## config.mk

```make
export PLATFORM = asap7
export DESIGN_NAME = button_debounce_array_flat
export DESIGN_NICKNAME = d
export VERILOG_FILES = /design/src/rtl/button_debounce_array_pkg.sv /design/src/rtl/button_debounce_array_if.sv /design/src/rtl/button_debounce_channel.sv /design/src/rtl/button_debounce_array.sv /design/src/flat_wrapper.sv
export SDC_FILE = /design/constraint.sdc
export NUM_CORES = 1
export LEC_CHECK = 0
export BUFFER_PORTS_ARGS = -buffer_cell BUFx2_ASAP7_75t_R
export CORE_MARGIN = 2.5
export CORE_UTILIZATION = 55
export CORNER = WC
export DETAILED_ROUTE_END_ITERATION = 6
export HOLD_SLACK_MARGIN = 2.0
export PLACE_DENSITY_LB_ADDON = 0.08
export SYNTH_ARGS = -nofsm -noshare
export SYNTH_HDL_FRONTEND = slang
export SYNTH_HIERARCHICAL = 1
export SYNTH_MINIMUM_KEEP_SIZE = 0
export SYNTH_SLANG_ARGS = --single-unit
```

## constraint.sdc

```tcl
# times in ps, capacitances in fF
create_clock -name clk -period 640 [get_ports clk]
set_input_delay 64 -clock clk [delete_from_list [all_inputs] [get_ports clk]]
set_output_delay 64 -clock clk [all_outputs]
set_load 1 [all_outputs]
```

## src/rtl/button_debounce_array_pkg.sv

```systemverilog
// ----------------------------------------------------------------------------
// button_debounce_array_pkg
// Shared definitions for the input-conditioning blocks:
//   - deb_state_e : debounce FSM state encoding (IDLE / COUNT). It is one-hot
//                   over two bits so that corrupted encodings are detectable.
//   - max3        : maximum of three integers.
//   - cnt_width   : bit width needed to hold the largest of three cycle counts.
// Optional feature macro used by the blocks that import this package:
//   AUTO_REPEAT_EN
// ----------------------------------------------------------------------------
package button_debounce_array_pkg;

  typedef enum logic [1:0] {
    ST_IDLE  = 2'b01,
    ST_COUNT = 2'b10
  } deb_state_e;

  function automatic int max3(input int a, input int b, input int c);
    int m;
    m = (a > b) ? a : b;
    m = (m > c) ? m : c;
    return m;
  endfunction

  // Counter width sized so the largest terminal count fits without wrapping.
  function automatic int cnt_width(input int a, input int b, input int c);
    int w;
    w = $clog2(max3(a, b, c) + 1);
    return (w < 1) ? 1 : w;
  endfunction

endpackage

```

## src/rtl/button_debounce_array_if.sv

```systemverilog
// ----------------------------------------------------------------------------
// button_debounce_array_if
// Groups the raw button inputs and the conditioned outputs of the debouncer.
//   btn            : raw asynchronous button pins        (master -> slave)
//   debounce       : debounced level, 1 = pressed        (slave -> master)
//   pressed_pulse  : 1-cycle pulse on accepted press     (slave -> master)
//   released_pulse : 1-cycle pulse on accepted release   (slave -> master)
// Modports: master (pin side / consumer), slave (the debouncer).
// ----------------------------------------------------------------------------
interface button_debounce_array_if #(
  parameter int NUM_CH = 4
);
  logic [NUM_CH-1:0] btn;
  logic [NUM_CH-1:0] debounce;
  logic [NUM_CH-1:0] pressed_pulse;
  logic [NUM_CH-1:0] released_pulse;

  modport master (output btn, input debounce, input pressed_pulse, input released_pulse);
  modport slave  (input btn, output debounce, output pressed_pulse, output released_pulse);
endinterface

```

## src/rtl/button_debounce_channel.sv

```systemverilog
// ----------------------------------------------------------------------------
// button_debounce_channel
// One debounce channel: polarity fix, 2-FF synchroniser, IDLE/COUNT filter with
// a symmetric stable-time counter, registered press/release pulses.
// Optional macro AUTO_REPEAT_EN adds a hold counter that re-fires the press
// pulse after HOLD_CYCLES and then every REPEAT_CYCLES while held.
// Ports:
//   clk            in  system clock
//   reset          in  synchronous active-high reset
//   btn            in  raw asynchronous button input
//   debounce       out debounced level (1 = pressed)
//   pressed_pulse  out 1-cycle pulse on accepted press (and auto-repeat)
//   released_pulse out 1-cycle pulse on accepted release
// ----------------------------------------------------------------------------
module button_debounce_channel
  import button_debounce_array_pkg::*;
#(
  parameter int DEBOUNCE_CYCLES = 500_000,
  parameter int ACTIVE_LOW      = 0,
  parameter int HOLD_CYCLES     = 25_000_000,
  parameter int REPEAT_CYCLES   = 5_000_000
) (
  input  logic clk,
  input  logic reset,
  input  logic btn,
  output logic debounce,
  output logic pressed_pulse,
  output logic released_pulse
);

  localparam int              CNT_W    = cnt_width(DEBOUNCE_CYCLES, HOLD_CYCLES, REPEAT_CYCLES);
  localparam logic [CNT_W-1:0] DEB_LAST = CNT_W'(DEBOUNCE_CYCLES - 1);
  localparam logic [CNT_W-1:0] CNT_ZERO = {CNT_W{1'b0}};
  localparam logic [CNT_W-1:0] CNT_ONE  = CNT_W'(1);
  localparam logic             POLARITY = (ACTIVE_LOW != 0) ? 1'b1 : 1'b0;

  logic             sync1_r;
  logic             sync2_r;
  deb_state_e       state_r;
  deb_state_e       state_n_s;
  logic [CNT_W-1:0] cnt_r;
  logic [CNT_W-1:0] cnt_n_s;
  logic             deb_r;
  logic             deb_n_s;
  logic             press_r;
  logic             rel_r;
  logic             accept_s;
  logic             repeat_s;

  // Polarity-normalise and synchronise the raw pin into the clk domain.
  always_ff @(posedge clk) begin
    if (reset) begin
      sync1_r <= 1'b0;
      sync2_r <= 1'b0;
    end else begin
      sync1_r <= btn ^ POLARITY;
      sync2_r <= sync1_r;
    end
  end

  // FSM, counter, debounced level and pulse registers.
  always_ff @(posedge clk) begin
    if (reset) begin
      state_r <= ST_IDLE;
      cnt_r   <= CNT_ZERO;
      deb_r   <= 1'b0;
      press_r <= 1'b0;
      rel_r   <= 1'b0;
    end else begin
      state_r <= state_n_s;
      cnt_r   <= cnt_n_s;
      deb_r   <= deb_n_s;
      // Pulses are registered alongside deb_r so they coincide with its edge.
      press_r <= (accept_s & sync2_r) | repeat_s;
      rel_r   <= accept_s & ~sync2_r;
    end
  end

  // Next-state logic of the stable-time filter.
  always_comb begin
    state_n_s = state_r;
    cnt_n_s   = cnt_r;
    deb_n_s   = deb_r;
    accept_s  = 1'b0;
    case (state_r)
      ST_IDLE: begin
        if (sync2_r != deb_r) begin
          state_n_s = ST_COUNT;
          cnt_n_s   = CNT_ZERO;
        end else begin
          state_n_s = ST_IDLE;
        end
      end
      ST_COUNT: begin
        if (sync2_r == deb_r) begin
          // Bounce back to the accepted level: discard all progress.
          state_n_s = ST_IDLE;
          cnt_n_s   = CNT_ZERO;
        end else if (cnt_r == DEB_LAST) begin
          state_n_s = ST_IDLE;
          cnt_n_s   = CNT_ZERO;
          deb_n_s   = sync2_r;
          accept_s  = 1'b1;
        end else begin
          cnt_n_s   = cnt_r + CNT_ONE;
        end
      end
      default: begin
        // Corrupted encoding: recover to IDLE, keep the accepted level.
        state_n_s = ST_IDLE;
        cnt_n_s   = CNT_ZERO;
      end
    endcase
  end

`ifdef AUTO_REPEAT_EN
  localparam logic [CNT_W-1:0] HOLD_LAST = CNT_W'(HOLD_CYCLES - 1);
  localparam logic [CNT_W-1:0] REP_LAST  = CNT_W'(REPEAT_CYCLES - 1);

  logic [CNT_W-1:0] hold_r;
  logic [CNT_W-1:0] hold_n_s;
  logic             rep_phase_r;
  logic             rep_phase_n_s;

  // Hold counter: first target HOLD_CYCLES, then REPEAT_CYCLES, while held.
  always_comb begin
    hold_n_s      = hold_r;
    rep_phase_n_s = rep_phase_r;
    repeat_s      = 1'b0;
    if (accept_s) begin
      // A newly accepted press or release restarts the hold timing; an
      // accepted release also suppresses any coinciding repeat pulse.
      hold_n_s      = CNT_ZERO;
      rep_phase_n_s = 1'b0;
    end else if (deb_r) begin
      if (hold_r == (rep_phase_r ? REP_LAST : HOLD_LAST)) begin
        repeat_s      = 1'b1;
        hold_n_s      = CNT_ZERO;
        rep_phase_n_s = 1'b1;
      end else begin
        hold_n_s      = hold_r + CNT_ONE;
      end
    end else begin
      hold_n_s      = CNT_ZERO;
      rep_phase_n_s = 1'b0;
    end
  end

  // Hold counter registers.
  always_ff @(posedge clk) begin
    if (reset) begin
      hold_r      <= CNT_ZERO;
      rep_phase_r <= 1'b0;
    end else begin
      hold_r      <= hold_n_s;
      rep_phase_r <= rep_phase_n_s;
    end
  end
`else
  assign repeat_s = 1'b0;
`endif

  assign debounce       = deb_r;
  assign pressed_pulse  = press_r;
  assign released_pulse = rel_r;

endmodule

```

## src/rtl/button_debounce_array.sv

```systemverilog
// ----------------------------------------------------------------------------
// button_debounce_array
// NUM_CH independent button debouncers. Each channel is synchronised, filtered
// by a symmetric stable-time counter and edge-detected into 1-cycle pulses.
// Optional macro AUTO_REPEAT_EN enables auto-repeat press pulses while held.
// Ports:
//   clk   in  system clock
//   reset in  synchronous active-high reset
//   bus   slave modport of button_debounce_array_if:
//         btn (in), debounce / pressed_pulse / released_pulse (out)
// ----------------------------------------------------------------------------
module button_debounce_array
  import button_debounce_array_pkg::*;
#(
  parameter int NUM_CH          = 4,
  parameter int DEBOUNCE_CYCLES = 500_000,
  parameter int ACTIVE_LOW      = 0,
  parameter int HOLD_CYCLES     = 25_000_000,
  parameter int REPEAT_CYCLES   = 5_000_000
) (
  input logic                    clk,
  input logic                    reset,
  button_debounce_array_if.slave bus
);

  logic [NUM_CH-1:0] deb_s;
  logic [NUM_CH-1:0] press_s;
  logic [NUM_CH-1:0] rel_s;

  for (genvar i = 0; i < NUM_CH; i++) begin : g_ch
    button_debounce_channel #(
      .DEBOUNCE_CYCLES (DEBOUNCE_CYCLES),
      .ACTIVE_LOW      (ACTIVE_LOW),
      .HOLD_CYCLES     (HOLD_CYCLES),
      .REPEAT_CYCLES   (REPEAT_CYCLES)
    ) u_ch (
      .clk            (clk),
      .reset          (reset),
      .btn            (bus.btn[i]),
      .debounce       (deb_s[i]),
      .pressed_pulse  (press_s[i]),
      .released_pulse (rel_s[i])
    );
  end

  assign bus.debounce       = deb_s;
  assign bus.pressed_pulse  = press_s;
  assign bus.released_pulse = rel_s;

endmodule
```

## src/flat_wrapper.sv

```systemverilog
// flat-port wrapper written by rule: the top's interface ports become plain ports
module button_debounce_array_flat import button_debounce_array_pkg::*;
#(
  parameter int NUM_CH          = 4,
  parameter int DEBOUNCE_CYCLES = 500_000,
  parameter int ACTIVE_LOW      = 0,
  parameter int HOLD_CYCLES     = 25_000_000,
  parameter int REPEAT_CYCLES   = 5_000_000
)
  (clk, reset, bus_btn, bus_debounce, bus_pressed_pulse, bus_released_pulse);
  button_debounce_array_if #(.NUM_CH(NUM_CH)) bus_i ();
  input logic clk;
  input logic reset;
  input wire logic [$bits(bus_i.btn)-1:0] bus_btn;
  output wire logic [$bits(bus_i.debounce)-1:0] bus_debounce;
  output wire logic [$bits(bus_i.pressed_pulse)-1:0] bus_pressed_pulse;
  output wire logic [$bits(bus_i.released_pulse)-1:0] bus_released_pulse;
  assign bus_i.btn = bus_btn;
  assign bus_debounce = bus_i.debounce;
  assign bus_pressed_pulse = bus_i.pressed_pulse;
  assign bus_released_pulse = bus_i.released_pulse;
  button_debounce_array #(.NUM_CH(NUM_CH), .DEBOUNCE_CYCLES(DEBOUNCE_CYCLES), .ACTIVE_LOW(ACTIVE_LOW), .HOLD_CYCLES(HOLD_CYCLES), .REPEAT_CYCLES(REPEAT_CYCLES)) u_core (.clk(clk), .reset(reset), .bus(bus_i));
endmodule
```

; ---- Yosys cells after proc, flatten, opt, wreduce, memory -nomap -nowiden
; Index checks and enable logic that the tools add are counted.
[word_totals]
reg_bits = 128
input_bits = 6
output_inout_bits = 12
[op_classes]
add_sub_neg = 4
n_eq_ne = 28
muxes = 44
n_bitwise = 16
reduce_logical = 4
[op_table]
columns = cell, n
row1 = 25-bit 2-to-1 mux, 12
row2 = 25-bit one-hot mux with 2 select lines, 4
row3 = "25-bit by 1-bit adder with 25-bit output, second input constant", 4
row4 = "25-bit by 19-bit == test with 1-bit output, second input constant", 4
row5 = 2-bit 2-to-1 mux, 12
row6 = 2-bit one-hot mux with 2 select lines, 4
row7 = 1-bit 2-to-1 mux, 12
row8 = "3-bit inequality test, second input constant", 4
row9 = 3-bit AND reduction, 4
row10 = 1-bit AND, 8
row11 = "2-bit by 1-bit == test with 1-bit output, second input constant", 4
row12 = "2-bit == test, second input constant", 4
row13 = "2-bit inequality test, second input constant", 4
row14 = 1-bit inverter, 8
row15 = 1-bit == test, 4
row16 = 1-bit inequality test, 4

; ---- Longest topological paths before layout
; Gate-level depths: netlist (run 1).
[depth]
ltp_word = 5
depth_mapped = 7

; ---- By module
; The synthesis (run 1) kept the hierarchy.
[modules_own_cells]
columns = module, n_inst, cells_each, area_per_inst_um2
row1 = button_debounce_channel, 4, 168, 22.686

; ---- Worst setup path after synthesis (run 1)
; Ideal clock, no wire load.
[synth_path]
path_type = flip-flop to flip-flop
startpoint = reg u_core.g_ch[0].u_ch.cnt_r[2]
endpoint = reg u_core.g_ch[0].u_ch.cnt_r[16]
setup_time_ps = 29.6
arrival_time_ps = 392.9
required_time_ps = 610.4
path_slack_ps = 217.6
path_stages_with_launch = 7
n_path_buf = 1
cell_sequence = DFFHQNx1 OR5x1 AO31x2 OR4x2 BUFx6f XOR2x2 AND3x1
[synth_between]
elab_chain_cells = 4
word_cells_on_any_way = 5
cone_classes = add/sub (1) / eq/ne (1) / mux (3)
[synth_lines]
columns = item, line
row1 = "start, declared", button_debounce_channel.sv:41  ; logic [CNT_W-1:0] cnt_r;
row2 = "start signal, assigned", button_debounce_channel.sv:71  ; cnt_r <= cnt_n_s;
row3 = 25-bit by 1-bit adder with 25-bit output / 25-bit by 19-bit == test with 1-bit output (equally long branches), "button_debounce_channel.sv:105, button_debounce_channel.sv:99"
row4 = 25-bit 2-to-1 mux (*), button_debounce_channel.sv:99  ; end else if (cnt_r == DEB_LAST) begin
row5 = 25-bit 2-to-1 mux (*), button_debounce_channel.sv:95  ; if (sync2_r == deb_r) begin
row6 = 25-bit one-hot mux with 2 select lines (*), button_debounce_channel.sv:85  ; case (state_r)
; Every way passes the cells marked *; elsewhere a longest branch is shown, timed or not.
; A chain may end at the register's enable or synchronous reset.

; ---- Final worst setup path (run 1)
; Same ends and word-level chain as after synthesis.

==> results of run 1 <==
worst max-delay path, delay by kind of cell (launching register included):
kind / cells / cell delay (ps)
AND/OR/NAND/NOR: 3 / 226
flip-flops: 1 / 96
AO/OA/AOI/OAI: 1 / 63
XOR/XNOR: 1 / 61
per-stage QoR:
step	setup WS [ps]	hold WS [ps]	power [mW]	instance area (um^2)	util, %
2_1_floorplan	218	71.4	0.212	90.7	-
3_3_place_gp	173	74.1	0.213	91.8	57.8
3_5_place_dp	169	74.0	0.213	91.8	57.8
4_1_cts	167	20.1	0.415	98.0	61.7
5_1_grt	153	14.0	0.424	98.0	61.7
6_report	165	23.8	0.414	98.0	61.7
layout by cell type, fill, tap and decap left out, types with 5 or more instances in the layout:
cell type / instances
INVx1: 68
BUFx10: 17
NOR2x1: 12
INVx3: 6
NAND2x1: 36
XNOR2x2: 16
DFFHQNx1: 128
AO21x1: 16
OAI21x1: 36
OR3x1: 48
AND4x1: 68
OR2x2: 20
OR4x1: 20
XOR2x2: 20
AND4x2: 12
OR5x2: 8
OR4x2: 8
OA21x2: 12
BUFx2: 31
NOR3x1: 8
AOI21x1: 8
AND3x1: 48
OR5x1: 20
BUFx4f: 5
sequential cells by signal, summed over array words and instances, names as in the netlist:
| name | cells |
|---|---|
| u_core/g_ch.u_ch/sync1_r | 4 |
| u_core/g_ch.u_ch/pressed_pulse | 4 |
| u_core/g_ch.u_ch/released_pulse | 4 |
| u_core/g_ch.u_ch/cnt_r | 100 |
| u_core/g_ch.u_ch/state_r | 8 |
| u_core/g_ch.u_ch/debounce | 4 |
| u_core/g_ch.u_ch/sync2_r | 4 |
layout make-up:
class                      instances  share of cell area, %
clock buffer                      26                   5.21
clock inverter                     6                  0.446
inverter                          68                   3.03
multi-input combinational        440                   48.2
sequential                       128                   38.1
tap                               92                   2.74
timing repair buffer              31                   2.32
kinds of logic (layout without fill, tap and decap cells):
| group | after synthesis | in the layout | synth area share [%] |
|---|---|---|---|
| flops | 128 | 128 | 41.1 |
| compound gates | 84 | 84 | 10.9 |
| buf+inv | 104 | 131 | 6.81 |
| simple gates | 320 | 320 | 34.8 |
| xor+xnor | 36 | 36 | 6.36 |
power breakdown:
| group | switching (mW) | internal [mW] | total [mW] |
|---|---|---|---|
| sequential | 0.00162 | 0.189 | 0.191 |
| combinational | 0.0103 | 0.00617 | 0.0173 |
| clock | 0.0747 | 0.131 | 0.206 |
| total | 0.0866 | 0.326 | 0.414 |
final timing paths:
kind                           startpoint                            end  slack (ps)  cells after the start
min reg2reg   u_core/g_ch[2].u_ch/sync1_r    u_core/g_ch[2].u_ch/sync2_r          69                      1
min                            bus_btn[1]    u_core/g_ch[1].u_ch/sync1_r          24                      4
max          u_core/g_ch[0].u_ch/cnt_r[2]  u_core/g_ch[0].u_ch/cnt_r[16]         165                      5
max reg2reg  u_core/g_ch[0].u_ch/cnt_r[2]  u_core/g_ch[0].u_ch/cnt_r[16]         165                      5
timing repair:
action / in CTS / in global routing
hold endpoints to repair: 8 / 0
hold buffers: 9 / 0
setup buffers: 0 / 0
setup endpoints to repair: 0 / 0
metal layers:
| layer | vias up | routed length (um) | GRT usage, % |
|---|---|---|---|
| M1 | 2463 | - | - |
| M3 | 275 | 783 | 11.7 |
| M5 | 0 | 18 | 1.44 |
| M2 | 3344 | 630 | 13.0 |
| M7 | - | 0 | 0 |
| M6 | 0 | 0 | 0 |
| M4 | 24 | 104 | 2.24 |
==> run summary, run 1 <==
synthesized area - 90.7 um^2
Synth Flop Type - DFFHQNx1
PwrDens - 4220 nW/um^2
Mapped Nets - 678
Slew headroom - 26.5%
Fin Setup TNS - 0 ps
share of post-route cells with drive strength above 1 - 25.0%
die area - 318 um^2
critical path cell sequence - OR5x1 -> AO31x2 -> OR4x2 -> XOR2x2 -> AND3x1
Synth top cells by count - DFFHQNx1, AND4x1, INVx1
# clock sinks - 128
CTS tree - built
max cap viols - 0
CP max FO - 12
CTS Buffer Depth - 2
Die Span X - 17.8 um
Worst-path clk slew - 22 ps
Worst-Skew Late Latency - 122 ps
first-pass GRT wire length - 2590 um
vias in the first global route - 5754
unrepaired setup endpoints after global routing - no
Synth top area share - 41.1%
Storage cell area - 37.3 um^2
cells after synthesis - 672
Mean Syn Cell Area - 0.135 um^2
H-tree depth - 4
fmax - 2110 MHz
FFs w/ async S/R, synth - 0%
Routed Antenna Nets - 0
final wirelength - 1540 um
ANT cells - 0
cell with the most instances after synthesis - DFFHQNx1
post-DR wirelength/cell - 1.94 um
endpoints failing setup - 0
multi-input logic area - 47.2 um^2
GRT Residual Overflow - 0
status - completed
Final HPWL DP - 1050 um
Synth-to-Final Area Change - 8.03%
Clock Tree Root - BUFx4
Worst EP arrival - 572 ps
# rows - 46
die height - 17.8 um
global-route usage over all layers - 5.87%
# resized after CTS - 0
CP max stage cell - OR4x2
post-synth top area cell - DFFHQNx1
register bit total from synthesis - 128
crit path time final - 475 ps
Num CTS Buffers - 17
slowest cell delay on critical path - 98 ps
Hold Vio Cnt, Final - 0
core area - 159 um^2
number of port buffers - 17
nets - 692
Initial Utilization - 57.1%
Worst Hold Class - in -> reg
io pins - 18
crit path kind - reg -> reg
Iter 0 DRT Violations - 183
Pre-antenna DRT Iters - 4
fillers - 765
largest net degree at the start of global routing - 27
distinct cell type count after synthesis - 28
Vias/cell - 7.72
Syn. warnings - 37
Worst Path Required - 737 ps
worst slew pin tran - 235 ps
detailed-route via count - 6106
sequential area share after synthesis - 41.1%
cell count after placement - 750
final cell count without fillers - 791
Worst Skew - 7.30 ps
endpoint class of the critical path - flip-flop
period utilization - 74.2%
Placer Congestion - 0.511
Setup crit start kind - flip-flop
Worst VDD drop - 1.62 mV
DRC - 0
Synth area leaders - DFFHQNx1, AND4x1, AND3x1
final max-slew violation count - 0
Leak - 1240 nW
Power figures use the tool's default switching activity.
==> run 2, diff against run 1 <==
- clock period: 640 -> 410 ps (I/O delays scaled with it)
==> run 2 against run 1 <==
- design area increased by 14%
- largest cell class unchanged
- flip-flop and latch count unchanged
- via count is 9.3% higher
- largest power group unchanged
- the run now ends with setup timing unresolved
- critical path type unchanged
- first-iteration DRC count fell by 41%
- worst hold slack got worse by 14 ps
- global-route usage rose by 0.42 points
==> run summary, run 2 (synthesis gave the netlist of run 1 again) <==
Worst Path Required - 508 ps
Top reg by flops - u_core/g_ch.u_ch/cnt_r
sw power - 0.136 mW
dpl ws - -16.6 ps
Flop pwr share - 44.4%
share of post-route cells with drive strength above 1 - 38.7%
Worst path top cell family by delay - simple AND/OR/NAND/NOR gates
Clock power frac - 50.5%
endpoint class of the critical path - flip-flop
crit path time final - 419 ps
Worst Skew - 8.37 ps
final wirelength - 1650 um
Routed Antenna Nets - 0
status - finished, violations left
post-DR wirelength/cell - 1.75 um
slowest cell delay on critical path - 87 ps
io pins - 18
fillers - 823
final worst slack - -9.37 ps
critical path cell sequence - OR5x1 -> AO31x2 -> OR4x2 -> BUFx3 -> OAI21x1 -> OA211x2
fmax - 2380 MHz
Final HPWL DP - 1180 um
largest net degree at the start of global routing - 27
switching share of power - 20.3%
detailed-route via count - 6673
Slew headroom - 62.9%
worst slew pin tran - 119 ps
CP max FO - 6
Leak - 1550 nW
final max-slew violation count - 0
WP buf/inv - 1
Worst-Skew Late Latency - 122 ps
post-layout utilization of the core - 70.2%
Worst EP arrival - 518 ps
# clock sinks - 128
Setup crit start kind - flip-flop
max cap viols - 0
Worst VDD drop - 2.79 mV
H-tree depth - 4
number of port buffers - 17
unrepaired setup endpoints after global routing - yes
DRC - 0
Synth-to-Final Area Change - 22.9%
crit path kind - reg -> reg
P_int - 0.531 mW
Vias/cell - 7.08
nets - 843
Placer Congestion - 0.523
period utilization - 102%
Die Span X - 17.8 um
endpoints failing setup - 18
Worst-path clk slew - 21 ps
Clock Tree Root - BUFx4
vias in the first global route - 6286
Pre-antenna DRT Iters - 4
Worst Hold Class - in -> reg
Iter 0 DRT Violations - 108
PwrDens - 5990 nW/um^2
combinational cell fraction of total power - 5.1%
final cell count without fillers - 942
Initial Utilization - 57.1%
die area - 318 um^2
# rows - 46
core area - 159 um^2
Hold Vio Cnt, Final - 0
cell count after placement - 875
max reg flops - 100
CTS tree - built
hold slack final - 9.58 ps
ANT cells - 0
failing checks - setup timing
first-pass GRT wire length - 2780 um
die height - 17.8 um
CTS Buffer Depth - 2
commonest non-fill, non-tap cells in the layout - BUFx2, DFFHQNx1, INVx1, AND4x1, AND3x1
Regs by FF count - u_core/g_ch.u_ch/cnt_r x100, u_core/g_ch.u_ch/state_r x8
most common cell after layout, fill and taps aside - BUFx2
GRT Residual Overflow - 0
global-route usage over all layers - 6.29%
CP max stage cell - OR4x2
Num CTS Buffers - 17
run 2: cell count changes in the layout (fill, tap and decap cells not counted), sizes merged:
cell	before	now
BUF	57	210
INV	74	72
run 2: worst reg2reg max path, stage by stage, from the launching register on:
cell	delay [ps]
DFFHQNx1	80
OR5x1	85
AO31x2	48
OR4x2	87
BUFx3	41
OAI21x1	16
OA211x2	41
run 2: path summary, 6_finish.rpt:
path                                              startpoint                              to  slack (ps)  depth (start not counted)
worst max-delay path            u_core/g_ch[0].u_ch/cnt_r[4]   u_core/g_ch[0].u_ch/cnt_r[21]          -9                          6
worst min-delay path                                   reset  u_core/g_ch[1].u_ch/state_r[0]          10                          3
worst max register to register  u_core/g_ch[0].u_ch/cnt_r[4]   u_core/g_ch[0].u_ch/cnt_r[21]          -9                          6
worst min register to register   u_core/g_ch[3].u_ch/sync1_r     u_core/g_ch[3].u_ch/sync2_r          73                          1
run 2: cell type report:
class | count | area (um^2) | area share (%)
clock buffers | 28 | 5.55 | 4.98
clock inverters | 4 | 0.321 | 0.288
inverters | 68 | 2.97 | 2.67
multi-input cells | 440 | 47.7 | 42.7
flip-flops and latches | 128 | 37.3 | 33.5
well taps | 92 | 2.68 | 2.41
repair buffers | 182 | 15.0 | 13.4
run 2: routing by layer:
layer	vias to the layer above	wire, um	track usage (%)
M1	2765	-	-
M2	3631	670	14.1
M3	256	859	13.0
M6	0	0	0
M4	21	97	1.98
M7	-	0	0
M5	0	19	1.29
run 2: repair_timing:
item                       4_1_cts  5_1_grt
setup buffers                    8       14
resized for setup                6       27
hold buffers                    14        0
hold endpoints to repair        10        0
setup endpoints to repair       31       61
pin swaps                       25       50
run 2: metrics by stage:
stage / total power [mW] / cell area, um^2 / TNS, ps
CTS: 0.671 / 109 / -95.9
finish: 0.668 / 112 / -77.2
floorplan: 0.330 / 90.8 / -88.2
detailed placement: 0.338 / 102 / -136
global placement: 0.338 / 102 / -52.1
global route: 0.683 / 112 / -419
run 2: power groups by stage:
stage | clock [mW] | combinational [mW] | sequential (mW)
detailed placement | 0 | 0.0319 | 0.306
finish | 0.337 | 0.0343 | 0.297
global placement | 0 | 0.0317 | 0.306
CTS | 0.341 | 0.0339 | 0.296
floorplan | 0 | 0.0236 | 0.307
global route | 0.351 | 0.0363 | 0.296
==> run 3, diff against run 2 <==
- RECOVER_POWER: unset -> 50
- clock period: 410 -> 366 ps (I/O delays scaled with it)
==> run 3 against run 2 <==
- the flow still finishes with violations (setup timing)
- final cell count is 8.6% higher
- largest cell class unchanged
- power is 22% higher
- die area stayed put
- global-route usage is 0.81 points higher
- setup slack worse by 44 ps
- largest power group unchanged
- register-to-register slack worse by 44 ps
==> run summary, run 3 (synthesis gave the netlist of run 1 again) <==
# rows - 46
final worst slack - -53.7 ps
nets - 924
Synth-to-Final Area Change - 33.0%
worst slew pin tran - 183 ps
crit path kind - reg -> reg
endpoint class of the critical path - flip-flop
final max-slew violation count - 0
final non-filler cell area - 121 um^2
max reg flops - 100
Vias/cell - 7.10
Initial Utilization - 57.1%
Top reg by flops - u_core/g_ch.u_ch/cnt_r
Slew headroom - 42.7%
most common cell after layout, fill and taps aside - BUFx2
final wirelength - 1860 um
first-pass GRT wire length - 3120 um
H-tree depth - 4
global-route usage over all layers - 7.10%
largest net degree at the start of global routing - 27
CTS Buffer Depth - 2
Routed Antenna Nets - 0
Pre-antenna DRT Iters - 4
status - finished, violations left
CTS tree - built
Num CTS Buffers - 17
Setup crit start kind - flip-flop
CP max FO - 8
crit path time final - 420 ps
Regs by FF count - u_core/g_ch.u_ch/cnt_r x100, u_core/g_ch.u_ch/state_r x8
max cap viols - 0
detailed-route via count - 7262
fmax - 2380 MHz
commonest non-fill, non-tap cells in the layout - BUFx2, DFFHQNx1, AND4x1
core area - 159 um^2
Placer Congestion - 0.525
# clock sinks - 128
period utilization - 115%
Final HPWL DP - 1270 um
Worst-Skew Late Latency - 123 ps
post-DR wirelength/cell - 1.82 um
Worst VDD drop - 2.70 mV
Hold Vio Cnt, Final - 0
Worst Path Required - 464 ps
ANT cells - 0
number of port buffers - 17
io pins - 18
Worst-path clk slew - 23 ps
die area - 318 um^2
Worst EP arrival - 517 ps
Clock Tree Root - BUFx4
share of post-route cells with drive strength above 1 - 45.8%
endpoints failing setup - 117
unrepaired setup endpoints after global routing - yes
GRT Residual Overflow - 0
dpl ws - -49.7 ps
DRC - 0
failing checks - setup timing
Iter 0 DRT Violations - 132
vias in the first global route - 7056
Worst Skew - 8.24 ps
fillers - 766
Leak - 1760 nW
Worst Hold Class - in -> reg
Fin Setup TNS - -3827 ps
PwrDens - 6740 nW/um^2
die height - 17.8 um
Die Span X - 17.8 um
DP Area - 108 um^2
run 3: cell count changes in the layout (fill, tap and decap cells not counted), moves of 6 or more:
| cell | before | now |
|---|---|---|
| BUFx2 | 144 | 194 |
| BUFx3 | 20 | 40 |
| AND3x2 | 0 | 6 |
| BUFx6f | 19 | 31 |
| AND3x1 | 48 | 42 |
run 3: timing repair:
item | in CTS | in global routing
pin swaps | 88 | 41
endpoints found under the hold margin | 14 | 0
gates resized for setup | 50 | 7
cloned | 8 | 0
setup buffers | 26 | 7
endpoints found under the setup margin | 116 | 118
hold buffers | 13 | 0
run 3: final cells by class:
class,count,area (um^2),share of cell area (%)
clock buffers,31,6.78,5.62
clock inverters,1,0.0729,0.0604
inverters,68,3.02,2.50
multi-input cells,440,48.8,40.5
flip-flops and latches,128,37.3,30.9
well taps,92,2.68,2.22
repair buffers,263,22.0,18.2
run 3: path summary, 6_finish.rpt:
| path | slack [ps] | cells past startpoint | from | endpoint |
|---|---|---|---|---|
| hold reg to reg | 65 | 1 | u_core/g_ch[3].u_ch/sync1_r | u_core/g_ch[3].u_ch/sync2_r |
| setup / recovery | -54 | 6 | u_core/g_ch[2].u_ch/cnt_r[0] | u_core/g_ch[2].u_ch/cnt_r[22] |
| hold / removal | 13 | 4 | reset | u_core/g_ch[1].u_ch/cnt_r[24] |
| setup reg to reg | -54 | 6 | u_core/g_ch[2].u_ch/cnt_r[0] | u_core/g_ch[2].u_ch/cnt_r[22] |
run 3: critical path, stage by stage (launching register included):
cell and delay (ps):
DFFHQNx1 83, OR5x1 81, AO31x2 49, OR4x2 76
BUFx6f 36, OAI21x1 17, AND4x1 49
run 3: metrics by stage:
step | hold WS, ps | power, mW | utilization (%) | cells
floorplan | 46.2 | 0.371 | - | 672
global placement | 72.0 | 0.381 | 67.9 | 937
CTS | 13.2 | 0.816 | 75.5 | 1016
finish | 13.3 | 0.814 | 76.0 | 1023
detailed placement | 72.1 | 0.382 | 67.9 | 937
global route | 15.0 | 0.830 | 76.0 | 1023
run 3: routing by layer:
layer / routed length, um / share of wire [%] / global-route usage [%] / vias to the layer above
M7: 0 / 0 / 0 / -
M6: 0 / 0 / 0 / 0
M5: 23 / 1.2 / 1.10 / 0
M4: 141 / 7.6 / 2.30 / 26
M3: 972 / 52 / 15.5 / 319
M2: 721 / 39 / 15.2 / 3994
M1: - / - / - / 2923
run 3: power by group:
| part | internal (mW) | leakage [nW] | switching [mW] | total [mW] |
|---|---|---|---|---|
| sequential | 0.330 | 327 | 0.00166 | 0.332 |
| combinational | 0.0211 | 1290 | 0.0231 | 0.0455 |
| clock | 0.305 | 142 | 0.132 | 0.437 |
